$ cat src/rtl/regfile_pkg.sv
// Shared constants and enums for the register-file write arbiter.
package regfile_pkg;

   localparam int unsigned DATA_W   = 8;
   localparam int unsigned ADDR_W   = 3;
   localparam int unsigned NUM_REGS = 8;
   localparam logic [DATA_W-1:0] INIT_VALUE = 8'h00;

   typedef enum logic {ST_INIT, ST_ARB} state_e;

   typedef enum logic {RQ_ALU, RQ_MEM} req_e;

endpackage

$ cat src/rtl/rr_arb2.sv
// Two-way combinational grant between ALU and MEM requesters.
// REGFILE_WRITE_ARB_FIXED_PRIO_EN selects fixed MEM-over-ALU priority instead of round-robin.
module rr_arb2 (
   input  logic CLK,
   input  logic RESET,
   input  logic EN,
   input  logic ALU_REQ,
   input  logic MEM_REQ,
   output logic ALU_GNT,
   output logic MEM_GNT
);

   import regfile_pkg::*;

`ifdef REGFILE_WRITE_ARB_FIXED_PRIO_EN
   // Load returns cannot be stalled by the cache, so MEM always wins.
   logic unused_clk_rst;
   assign unused_clk_rst = CLK ^ RESET;

   always_comb begin
      MEM_GNT = EN & MEM_REQ;
      ALU_GNT = EN & ALU_REQ & ~MEM_REQ;
   end
`else
   req_e last_q;

   always_comb begin
      ALU_GNT = EN & ALU_REQ & (~MEM_REQ | (last_q == RQ_MEM));
      MEM_GNT = EN & MEM_REQ & (~ALU_REQ | (last_q == RQ_ALU));
   end

   // Reset to MEM so the ALU is favoured on the first contended cycle.
   always_ff @(posedge CLK or posedge RESET) begin
      if (RESET) begin
         last_q <= RQ_MEM;
      end else if (ALU_GNT) begin
         last_q <= RQ_ALU;
      end else if (MEM_GNT) begin
         last_q <= RQ_MEM;
      end
   end
`endif

endmodule

$ cat src/rtl/regfile_write_arbiter.sv
// Owns the register-file write port: clears every register after reset, then arbitrates ALU/MEM.
// Define REGFILE_WRITE_ARB_FIXED_PRIO_EN for fixed MEM-over-ALU priority.
module regfile_write_arbiter #(
   parameter int unsigned       DATA_W     = regfile_pkg::DATA_W,
   parameter int unsigned       ADDR_W     = regfile_pkg::ADDR_W,
   parameter int unsigned       NUM_REGS   = regfile_pkg::NUM_REGS,
   parameter logic [DATA_W-1:0] INIT_VALUE = regfile_pkg::INIT_VALUE
) (
   input  logic              CLK,
   input  logic              RESET,
   input  logic              ALU_REQ,
   input  logic [ADDR_W-1:0] ALU_ADDR,
   input  logic [DATA_W-1:0] ALU_DATA,
   output logic              ALU_GNT,
   input  logic              MEM_REQ,
   input  logic [ADDR_W-1:0] MEM_ADDR,
   input  logic [DATA_W-1:0] MEM_DATA,
   output logic              MEM_GNT,
   output logic              WRITE,
   output logic [ADDR_W-1:0] INADDRESS,
   output logic [DATA_W-1:0] IN,
   output logic              INIT_BUSY
);

   import regfile_pkg::*;

   localparam logic [ADDR_W:0] LAST_IDX = (ADDR_W + 1)'(NUM_REGS - 1);
   localparam logic [ADDR_W:0] CNT_ONE  = (ADDR_W + 1)'(1);

   state_e            state_q;
   logic [ADDR_W:0]   cnt_q;
   logic              write_q;
   logic              busy_q;
   logic [ADDR_W-1:0] inaddr_q;
   logic [DATA_W-1:0] in_q;
   logic              arb_en;

   // State is forced to INIT while RESET is high, so both grants are low then too.
   assign arb_en = (state_q == ST_ARB);

   rr_arb2 u_arb (
      .CLK     (CLK),
      .RESET   (RESET),
      .EN      (arb_en),
      .ALU_REQ (ALU_REQ),
      .MEM_REQ (MEM_REQ),
      .ALU_GNT (ALU_GNT),
      .MEM_GNT (MEM_GNT)
   );

   always_ff @(posedge CLK or posedge RESET) begin
      if (RESET) begin
         state_q  <= ST_INIT;
         cnt_q    <= '0;
         write_q  <= 1'b0;
         inaddr_q <= '0;
         in_q     <= '0;
         busy_q   <= 1'b1;
      end else begin
         // Lags the state by one edge so it drops with the last init write's WRITE.
         busy_q <= (state_q == ST_INIT);
         unique case (state_q)
            ST_INIT: begin
               write_q  <= 1'b1;
               inaddr_q <= cnt_q[ADDR_W-1:0];
               in_q     <= INIT_VALUE;
               cnt_q    <= cnt_q + CNT_ONE;
               if (cnt_q == LAST_IDX) begin
                  state_q <= ST_ARB;
               end
            end
            ST_ARB: begin
               write_q <= ALU_GNT | MEM_GNT;
               if (MEM_GNT) begin
                  inaddr_q <= MEM_ADDR;
                  in_q     <= MEM_DATA;
               end else if (ALU_GNT) begin
                  inaddr_q <= ALU_ADDR;
                  in_q     <= ALU_DATA;
               end
            end
         endcase
      end
   end

   assign WRITE     = write_q;
   assign INADDRESS = inaddr_q;
   assign IN        = in_q;
   assign INIT_BUSY = busy_q;

endmodule

$ cat config.mk
export PLATFORM = ihp-sg13g2
export DESIGN_NAME = regfile_write_arbiter
export DESIGN_NICKNAME = d
export VERILOG_FILES = /design/src/rtl/regfile_pkg.sv /design/src/rtl/rr_arb2.sv /design/src/rtl/regfile_write_arbiter.sv
export SDC_FILE = /design/constraint.sdc
export NUM_CORES = 1
export LEC_CHECK = 0
export BUFFER_PORTS_ARGS = -buffer_cell sg13g2_buf_2
export CAP_MARGIN = 20
export CORE_AREA = 24 24 87 90
export CTS_BUF_LIST = sg13g2_buf_2
export CTS_CLUSTER_SIZE = 8
export DETAILED_ROUTE_END_ITERATION = 7
export DIE_AREA = 0 0 111 114
export PLACE_DENSITY_LB_ADDON = 0.08
export SYNTH_ARGS = -nofsm -noshare
export SYNTH_HDL_FRONTEND = slang
export SYNTH_SLANG_ARGS = --single-unit
$ cat constraint.sdc
create_clock -name CLK -period 1.14 [get_ports CLK]
set_input_delay 0.057 -clock CLK [delete_from_list [all_inputs] [get_ports CLK]]
set_output_delay 0.057 -clock CLK [all_outputs]
set_load 0.005 [all_outputs]
Word level (Yosys, flattened, before mapping) --
Index checks and enable logic that the tools add are counted.
Operators by class: equal/unequal tests 2, reductions and logical operators 1, mux-type cells 11, bitwise gates (word level) 11, $add $sub $neg 1
Operator list (number):
- 8-bit 2-to-1 mux | 2
- 8-bit one-hot mux with 2 select lines | 1
- 3-bit 2-to-1 mux | 2
- 3-bit one-hot mux with 2 select lines | 1
- 4-bit by 1-bit adder with 4-bit output, second input constant | 1
- 1-bit AND | 4
- 4-bit by 3-bit == test with 1-bit output, second input constant | 1
- 1-bit 2-to-1 mux | 4
- 1-bit inverter | 4
- 3-bit != test, second input constant | 1
- 1-bit OR | 3
- 1-bit one-hot mux with 2 select lines | 1
- 2-bit nonzero test | 1
Word-level totals: bits of input ports 26, output and inout port bits 15, register bits 19

Longest topological paths before layout --
Gate-level depths: netlist (run 1).
depth in word-level cells 6, mapped depth 5, gate-level depth less buffers 4

Hierarchy --
Synthesis (run 1) repeated with hierarchy kept, for this count alone.
Second synthesis, totals: cell total of the unflattened synthesis 94, area total of the unflattened synthesis 1718.1 µm²
Modules (own cells, without submodules):
- regfile_write_arbiter | cells each 85, instances 1, area each 1602.0 µm², seq. area each 881.8 µm²
- rr_arb2 | cells each 9, instances 1, area each 116.1 µm², seq. area each 49.0 µm²

Worst setup path after synthesis (run 1) --
Ideal clock, no wire load.
path kind register to register, start point reg state_q, in the netlist arb_en, end point reg in_q[2], in the netlist IN[2], setup slack 0.305 ns, setup time 0.122 ns, stages on the path, launching flop included 6, data arrival time 0.713 ns, period minus slack after synthesis 0.835 ns, path through dfrbpq_1 > nand2_1 > nor2_2 > buf_8 > mux2_1 > mux2_1
On the way: word-level cells in the longest chain between the ends 4, elaborated cells between the ends (all ways) 8
Ends and longest elaborated chain:
- start: declaration | RTL line regfile_write_arbiter.sv:30 | state_e state_q;
- start signal: assignment | RTL line regfile_write_arbiter.sv:53 | state_q <= ST_INIT;
- start signal: assignment | RTL line regfile_write_arbiter.sv:69 | state_q <= ST_ARB;
- 1-bit AND (*) (2 in a row) | RTL line rr_arb2.sv:29 | MEM_GNT = EN & MEM_REQ & (~ALU_REQ | (last_q == RQ_ALU));
- named net MEM_GNT | RTL line regfile_write_arbiter.sv:18 | output logic MEM_GNT,
- 8-bit 2-to-1 mux | RTL line regfile_write_arbiter.sv:74 | if (MEM_GNT) begin
- 8-bit one-hot mux with 2 select lines | RTL line regfile_write_arbiter.sv:62 | unique case (state_q)
- end signal: assignment | RTL line regfile_write_arbiter.sv:66 | in_q <= INIT_VALUE;
- end signal: assignment | RTL line regfile_write_arbiter.sv:76 | in_q <= MEM_DATA;
- end signal: assignment | RTL line regfile_write_arbiter.sv:79 | in_q <= ALU_DATA;
- end: declaration | RTL line regfile_write_arbiter.sv:35 | logic [DATA_W-1:0] in_q;
Mark *: on every way through the listed nets, which the timed path passes. The rest lies on a longest branch. A chain may end at the register's enable or synchronous reset.

Worst setup path in the final report (run 1) --
start point reg state_q, in the netlist arb_en, end point reg in_q[2], in the netlist IN[2]
On the way: word-level cells in the longest chain between the ends 4, elaborated cells between the ends (all ways) 8
Ends and longest elaborated chain (RTL line):
- 1-bit AND (2 in a row) | rr_arb2.sv:29
- 8-bit 2-to-1 mux | regfile_write_arbiter.sv:74
- 8-bit one-hot mux with 2 select lines | regfile_write_arbiter.sv:62
Parallel ways exist; a longest one is shown, timed or not.

==> impl_metrics.tcl, run 1 <==
set metrics [dict create \
    die_area_sq_mm 0.01265 \
    holdWs_ns 0.07169 \
    switchingPower_mw 0.2235 \
    synth_top_area_cell "dfrbpq_1" \
    yosysWarnings 1 \
    hold_viol 0 \
    cts_setup_buffers 0 \
    power.internal_mw 1.132 \
    yosysSeqAreaShare_pct 55.29 \
    period_needed_ns 1.001 \
    multi_input_area_sq_um 691.3 \
    post-dp-hpwl_um 2902 \
    post_drt_wl_per_cell_um 25.33 \
    vias 707 \
    start_util_pct 44.27 \
    root_buffer "buf_2" \
    synth_comb_area_leader "multiplexers" \
    worst-path-buf-inv 3 \
    fin_skew_ns 0.007517 \
    start_kind "flip-flop" \
    drc 0 \
    yosysUniqueCellTypes 19 \
    htreeDepth 2 \
    fanout_violations 0 \
    antennaDiodeCount 0 \
    cts_buffers 5 \
    worst_ep_required_time_ns 1.22 \
    die_w_um 111 \
    crit_path_frequent_cell "inv_2" \
    pwr-share-clk_pct 16.7 \
    crit_arrival_ns 1.08 \
    cpMaxStageDelayCell "dfrbpq_1" \
    clockBufferDepth 2 \
    avgSynthCellArea_sq_um 20.29 \
    cts_num_sinks 19 \
    cp-end-kind "flip-flop" \
    core_sq_mm 0.003803 \
    yosys.area.top_type_share_pct 55.29 \
    ys.flop_type "dfrbpq_1" \
    synth_common_cells "dfrbpq_1 (19), mux2_1 (16), and2_1 (8)" \
    tap-cell-count 0 \
    via_per_inst 5.276 \
    power_leakage_nw 118.4 \
    synth-simple-area-share_pct 12.93 \
    synth_area_leaders "dfrbpq_1 (55%), mux2_1 (17%), and2_1 (4.3%), o21ai_1 (2.7%), nand2_1 (2.6%)" \
    clock.fmax_ghz 0.9991 \
    ys_ff_latch 19 \
    regArea_sq_um 930.8 \
    maxCapViolCount 0 \
    fp.dieH_um 114 \
    cts_tree "done" \
    path_class "reg -> reg" \
    grt_first_pass_wirelength_um 5090 \
    synth_xor_area_share_pct 3.449 \
    final_max_slew_viol_count 0 \
    synth_cells 83 \
    area_delta_synth_final_pct 25.86 \
    synth.net_count 109 \
    clkTransAtPathRegs_ns 0.06 \
    drt-total-wl_um 3394 \
    layout.nets 161 \
    finalCritPeriodShare_pct 87.80 \
    max-vdd-ir-drop_uv 2269 \
    dpl-instance-area_sq_mm 0.002068 \
    drive_above_1_share_pct 38.81 \
    tns_ns 0 \
    cts_resized 0 \
    status "finished clean" \
    slew_headroom_pct 93.04 \
    clkLatencyLatePin_ns 0.19 \
    grt_pass1_vias 783 \
    critPathMaxStageDelay_ns 0.22 \
    grt_max_degree 9 \
    worst_slew_pin_slew_ns 0.1744 \
    fin_area_sq_mm 0.002119 \
    pwr-share-comb_pct 13.1 \
    synth_mux_area_share_pct 17.24 \
    place_ws_ns 0.1621 \
    p_sw_share_pct 16.49 \
    num-fill-cells 212 \
    final_util_pct 55.73 \
    grt_use_total_pct 3.903 \
    setup_viol 0 \
    dr.pass1.iters 3 \
    crit_chain "inv_2 -> nor3_2 -> inv_2 -> buf_1 -> mux2_1" \
    ios 41 \
    gp_congestion 0.5409 \
    io_buffer_count 40 \
    std_cell_rows 16 \
    yosysMostFrequentCell "dfrbpq_1" \
    cts-hold-fix-buffers 0 \
    ant_nets 0 \
    grt_antenna_before_repair 0 \
    grt_overflow 0 \
    crit_fanout 7 \
    drt_iter0_drc 35 \
    syn_area_sq_mm 0.001684 \
    synth_compound_area_share_pct 7.427 \
    rsz0062_at_grt "false" \
    setup_slack_ns 0.1391 \
    crit_family "buffers and inverters" \
    power_frac_seq_pct 70.1 \
    hold_path.class "in -> reg" \
    powerDensity_mw_per_mm2 639.5 \
]
-- logic make-up (layout without fill, tap and decap cells) --
kind of cell	after synthesis	count (layout)
multiplexers	16	16
AO/OA/AOI/OAI	13	13
XOR/XNOR	4	4
flip-flops	19	19
AND/OR/NAND/NOR	24	24
buffers and inverters	7	58
-- through the flow --
| step | power [mW] | cells |
|---|---|---|
| CTS | 1.365 | 134 |
| detailed placement | 1.146 | 128 |
| global route | 1.418 | 134 |
| floorplan | 1.057 | 83 |
| finish | 1.355 | 134 |
| global placement | 1.144 | 128 |
-- path summary, 6_finish.rpt --
path                                      start                       end  slack [ns]  depth (start not counted)
hold / removal                      ALU_ADDR[0]  INADDRESS[0]$_DFFE_PP0P_        0.07                          3
min in group asynchronous                 RESET      cnt_q[0]$_DFFE_PP0N_        0.19                          2
max in group asynchronous                 RESET         IN[3]$_DFFE_PP0P_        0.70                          3
setup reg to reg               arb_en$_DFF_PP0_         IN[2]$_DFFE_PP0P_        0.14                          5
hold reg to reg            cnt_q[3]$_DFFE_PP0N_      cnt_q[3]$_DFFE_PP0N_        0.29                          1
setup / recovery               arb_en$_DFF_PP0_         IN[2]$_DFFE_PP0P_        0.14                          5
-- sequential cells by signal, indices dropped and copies added, names as in the netlist --
name and flops:
arb_en 1, INADDRESS 3, INIT_BUSY 1, WRITE 1, IN 8, u_arb.last_q 1, cnt_q 4
-- worst min-delay path: stages --
cell     delay (ns)
buf_2          0.06
a21oi_1        0.07
o21ai_1        0.05
-- layout make-up --
class / instances / area share, %
clock inverters: 1 / 0.2568
clock buffers: 5 / 2.140
multi-input cells: 57 / 32.62
inverters: 5 / 1.455
flip-flops and latches: 19 / 43.92
repair buffers: 47 / 19.61
-- routing by layer --
layer / track usage [%] / vias to the layer above / share of wire, % / wire length, um
Metal3: 7.133 / 2 / 51 / 1714
Metal5: 0 / - / 0 / 0
Metal1: - / 401 / - / -
Metal2: 8.639 / 304 / 49 / 1678
Metal4: 0 / 0 / 0.029 / 1
-- power groups by stage --
| stage | clock, mW | sequential (mW) | combinational (mW) |
|---|---|---|---|
| global route | 0.266 | 0.953 | 0.198 |
| detailed placement | 0 | 0.964 | 0.181 |
| global placement | 0 | 0.963 | 0.181 |
| CTS | 0.232 | 0.951 | 0.182 |
| finish | 0.227 | 0.951 | 0.178 |
| floorplan | 0 | 0.962 | 0.0947 |
-- placed cells by master (no fill, tap or decap) --
| master | count |
|---|---|
| xor2_1 | 1 |
| o21ai_1 | 5 |
| nor3_2 | 1 |
| a21oi_1 | 4 |
| a22oi_1 | 4 |
| buf_1 | 6 |
| buf_2 | 46 |
| inv_1 | 4 |
| inv_2 | 2 |
| nand2b_2 | 1 |
| xnor2_1 | 3 |
| nand3_1 | 2 |
| mux2_1 | 16 |
| nand2_1 | 6 |
| nor2_1 | 4 |
| nor2_2 | 1 |
| nor2b_2 | 1 |
| dfrbpq_1 | 19 |
| and2_1 | 8 |
Note: power is estimated with default switching activity, not from simulation.
==> run 2: changes to the inputs <==
- CORE_AREA: 24 24 87 90 -> 20 20 83 86
- DIE_AREA: 0 0 111 114 -> 0 0 103 106
- SKIP_CTS_REPAIR_TIMING: not set -> 1
==> run 2 against run 1 <==
  * Cell count unchanged
  * Hold slack lost 0.0015 ns
  * Critical path depth unchanged
  * Clock skew shrank 0.0061 ns
  * Core utilization grew 0.43 points
  * Die area fell by 14%
  * First-iteration DRC count up 5.7%
  * Power rose by 0.55%
  * Global-route usage is 0.82 points higher
  * Fmax fell by 4.3%
  * Sequential power about the same
  * Critical path type unchanged
  * Largest cell class unchanged
==> impl_metrics.tcl, run 2 (synthesized netlist as in run 1, its figures left out) <==
set metrics [dict create \
    grt_first_pass_wirelength_um 5299 \
    gp_congestion 0.5170 \
    power.internal_mw 1.132 \
    worst_r2r_path_depth 5 \
    clkLatencyLatePin_ns 0.19 \
    top_layer_used "Metal3" \
    clock.fmax_ghz 0.9563 \
    ant_nets 0 \
    crit_arrival_ns 1.12 \
    num-fill-cells 214 \
    pwr-share-clk_pct 17.1 \
    post_drt_wl_per_cell_um 26.04 \
    tap-cell-count 0 \
    whs_path_depth 3 \
    antennaDiodeCount 0 \
    cts_tree "done" \
    clockBufferDepth 2 \
    metal4_length_um 0 \
    powerDensity_mw_per_mm2 643.0 \
    hold_viol 0 \
    power_frac_seq_pct 69.7 \
    finalCritPeriodShare_pct 91.73 \
    cts_num_sinks 19 \
    grt_max_degree 9 \
    drt_iter0_drc 37 \
    grt_use_total_pct 4.720 \
    clkTransAtPathRegs_ns 0.06 \
    total_power_mw 1.363 \
    io_buffer_count 40 \
    slew_headroom_pct 90.97 \
    fanout_violations 0 \
    max-vdd-ir-drop_uv 5206 \
    dr.pass1.iters 3 \
    crit_fanout 7 \
    min_to "INADDRESS[1]$_DFFE_PP0P_" \
    start_util_pct 44.62 \
    dr_wl_metal3_um 1595 \
    grt_overflow 0 \
    multi_input_area_sq_um 691.3 \
    period_needed_ns 1.046 \
    drc 0 \
    regArea_sq_um 930.8 \
    fp.dieH_um 106 \
    hp-start "ALU_ADDR[1]" \
    drt-metal2-wl_um 1895 \
    hold_path.class "in -> reg" \
    root_buffer "buf_2" \
    grt_pass1_vias 763 \
    drive_above_1_share_pct 38.81 \
    regToRegEndpoint "IN[2]$_DFFE_PP0P_" \
    layout.nets 161 \
    largest_reg_flops 8 \
    tns_ns 0 \
    maxCapViolCount 0 \
    core_sq_mm 0.003774 \
    path_class "reg -> reg" \
    post-dp-hpwl_um 2876 \
    status "finished clean" \
    final_cell_mix "buf_2 (46), dfrbpq_1 (19), mux2_1 (16)" \
    final_common_cell "buf_2" \
    final_max_slew_viol_count 0 \
    vias 694 \
    worst_slew_pin_slew_ns 0.2265 \
    final_util_pct 56.15 \
    rrSetupSlack_ns 0.09 \
    start_kind "flip-flop" \
    htreeDepth 2 \
    die_w_um 103 \
    area_delta_synth_final_pct 25.86 \
    cts_buffers 5 \
    cp-end-kind "flip-flop" \
    setup_viol 0 \
    std_cell_rows 16 \
    die_area_sq_mm 0.01092 \
    drt-total-wl_um 3490 \
    fin_skew_ns 0.001450 \
    worst_ep_required_time_ns 1.22 \
    power_leakage_nw 115.2 \
    switchingPower_mw 0.2309 \
    via_per_inst 5.179 \
    p_sw_share_pct 16.95 \
    worstReg2RegStart "arb_en$_DFF_PP0_" \
    ios 41 \
    pwr-share-comb_pct 13.1 \
    rsz0062_at_grt "false" \
    grt_antenna_before_repair 0 \
]
run 2: cell counts in the layout (fill, tap and decap cells not counted):
No cell type changed its count.
run 2: layout make-up:
cell class                      count  share of cell area, %
Inverter                            5                  1.455
Clock buffer                        5                  2.140
Clock inverter                      1                 0.2568
Timing Repair Buffer               47                  19.61
Multi-Input combinational cell     57                  32.62
Sequential cell                    19                  43.92
run 2: metal layers:
metal   GRT usage, %  vias up
Metal1             -      403
Metal2         12.00      291
Metal3         7.538        0
Metal4             0        0
Metal5             0        -
run 2: how the worst max path moves through the flow:
stage               slack, ns        startpoint                 to
detailed placement       0.07  arb_en$_DFF_PP0_  IN[5]$_DFFE_PP0P_
finish                   0.09  arb_en$_DFF_PP0_  IN[2]$_DFFE_PP0P_
CTS                      0.05  arb_en$_DFF_PP0_  IN[5]$_DFFE_PP0P_
global route            0.003  arb_en$_DFF_PP0_  IN[2]$_DFFE_PP0P_
global placement         0.11  arb_en$_DFF_PP0_  IN[5]$_DFFE_PP0P_
floorplan                0.30  arb_en$_DFF_PP0_  IN[2]$_DFFE_PP0P_
run 2: power by group through the flow:
stage	Clock, mW	Sequential [mW]	Combinational [mW]
floorplan	0	0.962	0.0947
global placement	0	0.964	0.181
detailed placement	0	0.964	0.182
CTS	0.241	0.951	0.183
global route	0.268	0.953	0.199
finish	0.234	0.950	0.179
run 2: stage by stage:
stage | instances | hold slack, ns | worst slack, ns | area, sq um
2_1_floorplan | 83 | 0.1629 | 0.3050 | 1684
3_3_place_gp | 127 | 0.2710 | 0.1062 | 2061
3_5_place_dp | 127 | 0.2728 | 0.07002 | 2061
4_1_cts | 133 | 0.06350 | 0.05150 | 2112
5_1_grt | 134 | 0.07596 | 0.002596 | 2119
6_report | 134 | 0.07020 | 0.09427 | 2119
run 2: worst max-delay path, stage by stage, from the launching register on:
cell and delay (ns):
dfrbpq_1 0.26, inv_2 0.10, nor3_2 0.18, inv_2 0.12
buf_1 0.13, mux2_1 0.14
==> run 3: changes to the inputs <==
- PLACE_DENSITY: not set -> 0.74
- PLACE_DENSITY_LB_ADDON: 0.08 -> not set
- SYNTH_HIERARCHICAL: not set -> 1
==> run 3 against run 2 <==
  * Power up 3.4%
  * Design area up 0.17%
  * Fmax up 3.6%
==> impl_metrics.tcl, run 3 <==
set metrics [dict create \
    vias 788 \
    synth_top_area_cell "dfrbpq_1" \
    ys_ff_latch 19 \
    synth_comb_area_leader "simple AND/OR/NAND/NOR gates" \
    dpl-instance-area_sq_mm 0.002072 \
    final_common_cell "buf_2" \
    fanout_violations 0 \
    yosysMostFrequentCell "dfrbpq_1" \
    clkTransAtPathRegs_ns 0.05 \
    yosys.area.top_type_share_pct 54.17 \
    htreeDepth 2 \
    synth_xor_area_share_pct 3.379 \
    tap-cell-count 0 \
    cts_tree "done" \
    regToRegEndpoint "IN[2]$_DFFE_PP0P_" \
    worst_slew_pin_slew_ns 0.2229 \
    worst_ep_required_time_ns 1.21 \
    rsz0062_at_grt "false" \
    worstReg2RegStart "arb_en$_DFF_PP0_" \
    gp_congestion 0.5333 \
    die_w_um 103 \
    finalCritPeriodShare_pct 88.52 \
    layout.nets 173 \
    yosysUniqueCellTypes 20 \
    core_sq_mm 0.003774 \
    antennaDiodeCount 0 \
    hold_path.class "in -> async" \
    rrSetupSlack_ns 0.13 \
    grt_max_degree 9 \
    final_util_pct 56.25 \
    area_delta_synth_final_pct 23.55 \
    multi_input_area_sq_um 658.6 \
    grt_first_pass_wirelength_um 5479 \
    clockBufferDepth 2 \
    ios 41 \
    status "finished clean" \
    start_kind "flip-flop" \
    crit_arrival_ns 1.08 \
    power_leakage_nw 113.9 \
    synth.net_count 120 \
    fin_skew_ns 0.003284 \
    io_buffer_count 40 \
    synth_compound_area_share_pct 11.19 \
    drive_above_1_share_pct 33.56 \
    yosysSeqAreaShare_pct 54.17 \
    synth-simple-area-share_pct 15.21 \
    max-vdd-ir-drop_uv 5388 \
    drt-total-wl_um 3530 \
    grt_use_total_pct 4.797 \
    synth_cells 94 \
    drc 0 \
    clock.fmax_ghz 0.9910 \
    maxCapViolCount 0 \
    die_area_sq_mm 0.01092 \
    grt_pass1_vias 861 \
    post-dp-hpwl_um 2864 \
    num-fill-cells 222 \
    fin_area_sq_mm 0.002123 \
    ys.flop_type "dfrbpq_1" \
    cts_buffers 5 \
    cts_num_sinks 19 \
    ant_nets 0 \
    regArea_sq_um 930.8 \
    grt_antenna_before_repair 0 \
    final_max_slew_viol_count 0 \
    std_cell_rows 16 \
    drt_iter0_drc 21 \
    synth_area_leaders "dfrbpq_1 (54%), mux2_1 (7.4%), nand2b_1 (6.3%), o21ai_1 (6.3%), nor2_1 (4.6%)" \
    powerDensity_mw_per_mm2 663.9 \
    hold_viol 0 \
    root_buffer "buf_2" \
    slew_headroom_pct 91.11 \
    synth_mux_area_share_pct 8.554 \
    post_drt_wl_per_cell_um 24.18 \
    path_class "reg -> reg" \
    cp-end-kind "flip-flop" \
    crit_fanout 8 \
    worst_r2r_path_depth 6 \
    setup_viol 0 \
    clkLatencyLatePin_ns 0.19 \
    period_needed_ns 1.009 \
    dr.pass1.iters 4 \
    avgSynthCellArea_sq_um 18.28 \
    tns_ns 0 \
    synth_common_cells "dfrbpq_1 (19), nand2b_1 (12), o21ai_1 (12)" \
    total_power_mw 1.409 \
    via_per_inst 5.397 \
    grt_overflow 0 \
    largest_reg_flops 8 \
    syn_area_sq_mm 0.001718 \
    start_util_pct 45.53 \
    yosysWarnings 4 \
    fp.dieH_um 106 \
    final_cell_mix "buf_2 (46), dfrbpq_1 (19), nand2b_1 (12), o21ai_1 (12), nor2_1 (11)" \
]
run 3: worst max-delay path by stage:
| stage | startpoint | to | depth (start not counted) |
|---|---|---|---|
| after global routing | arb_en$_DFF_PP0_ | IN[0]$_DFFE_PP0P_ | 6 |
| after global placement | arb_en$_DFF_PP0_ | IN[1]$_DFFE_PP0P_ | 6 |
| after detailed placement | arb_en$_DFF_PP0_ | IN[3]$_DFFE_PP0P_ | 6 |
| final | arb_en$_DFF_PP0_ | IN[2]$_DFFE_PP0P_ | 6 |
| after CTS | arb_en$_DFF_PP0_ | IN[3]$_DFFE_PP0P_ | 6 |
| after floorplan | arb_en$_DFF_PP0_ | IN[0]$_DFFE_PP0P_ | 6 |
run 3: kinds of logic after synthesis:
| group | count (synthesis) |
|---|---|
| AOI/OAI and AO/OA | 20 |
| xor gates and xnor gates | 4 |
| buffers and inverters | 12 |
| DFF | 19 |
| muxes | 8 |
| and+or+nand+nor | 31 |
run 3: where the power goes:
part / internal [mW] / switching, mW / total, mW
clock: 0.0897 / 0.138 / 0.228
combinational: 0.121 / 0.0928 / 0.214
sequential: 0.947 / 0.0202 / 0.967
total: 1.16 / 0.251 / 1.41
run 3: per-layer routing:
metal,up-vias,track usage [%],wire length (um)
Metal5,-,0,0
Metal2,356,11.77,1812
Metal4,0,0,29
Metal3,6,7.966,1688
Metal1,426,-,-
run 3: critical path, cell delays in order, from the launching register on:
cell and delay, ns:
dfrbpq_1 0.20, nand2_1 0.06, a21oi_1 0.11, buf_2 0.19
mux2_1 0.20, o21ai_1 0.09, nor2_1 0.04
run 3: through the flow:
step                      hold WS (ns)  worst slack, ns  std cells
after floorplan                 0.1746          0.08590         94
after global placement          0.2590           0.1947        140
after detailed placement        0.2603           0.1346        140
after CTS                      0.05863           0.1322        146
after global routing           0.03970          0.04237        146
final                          0.06677           0.1309        146
run 3: layout make-up:
cell class	instances	area share, %
repair buffers	50	20.60
clock inverters	1	0.2564
flip-flops and latches	19	43.85
inverters	8	2.137
clock buffers	5	2.137
multi-input cells	63	31.03
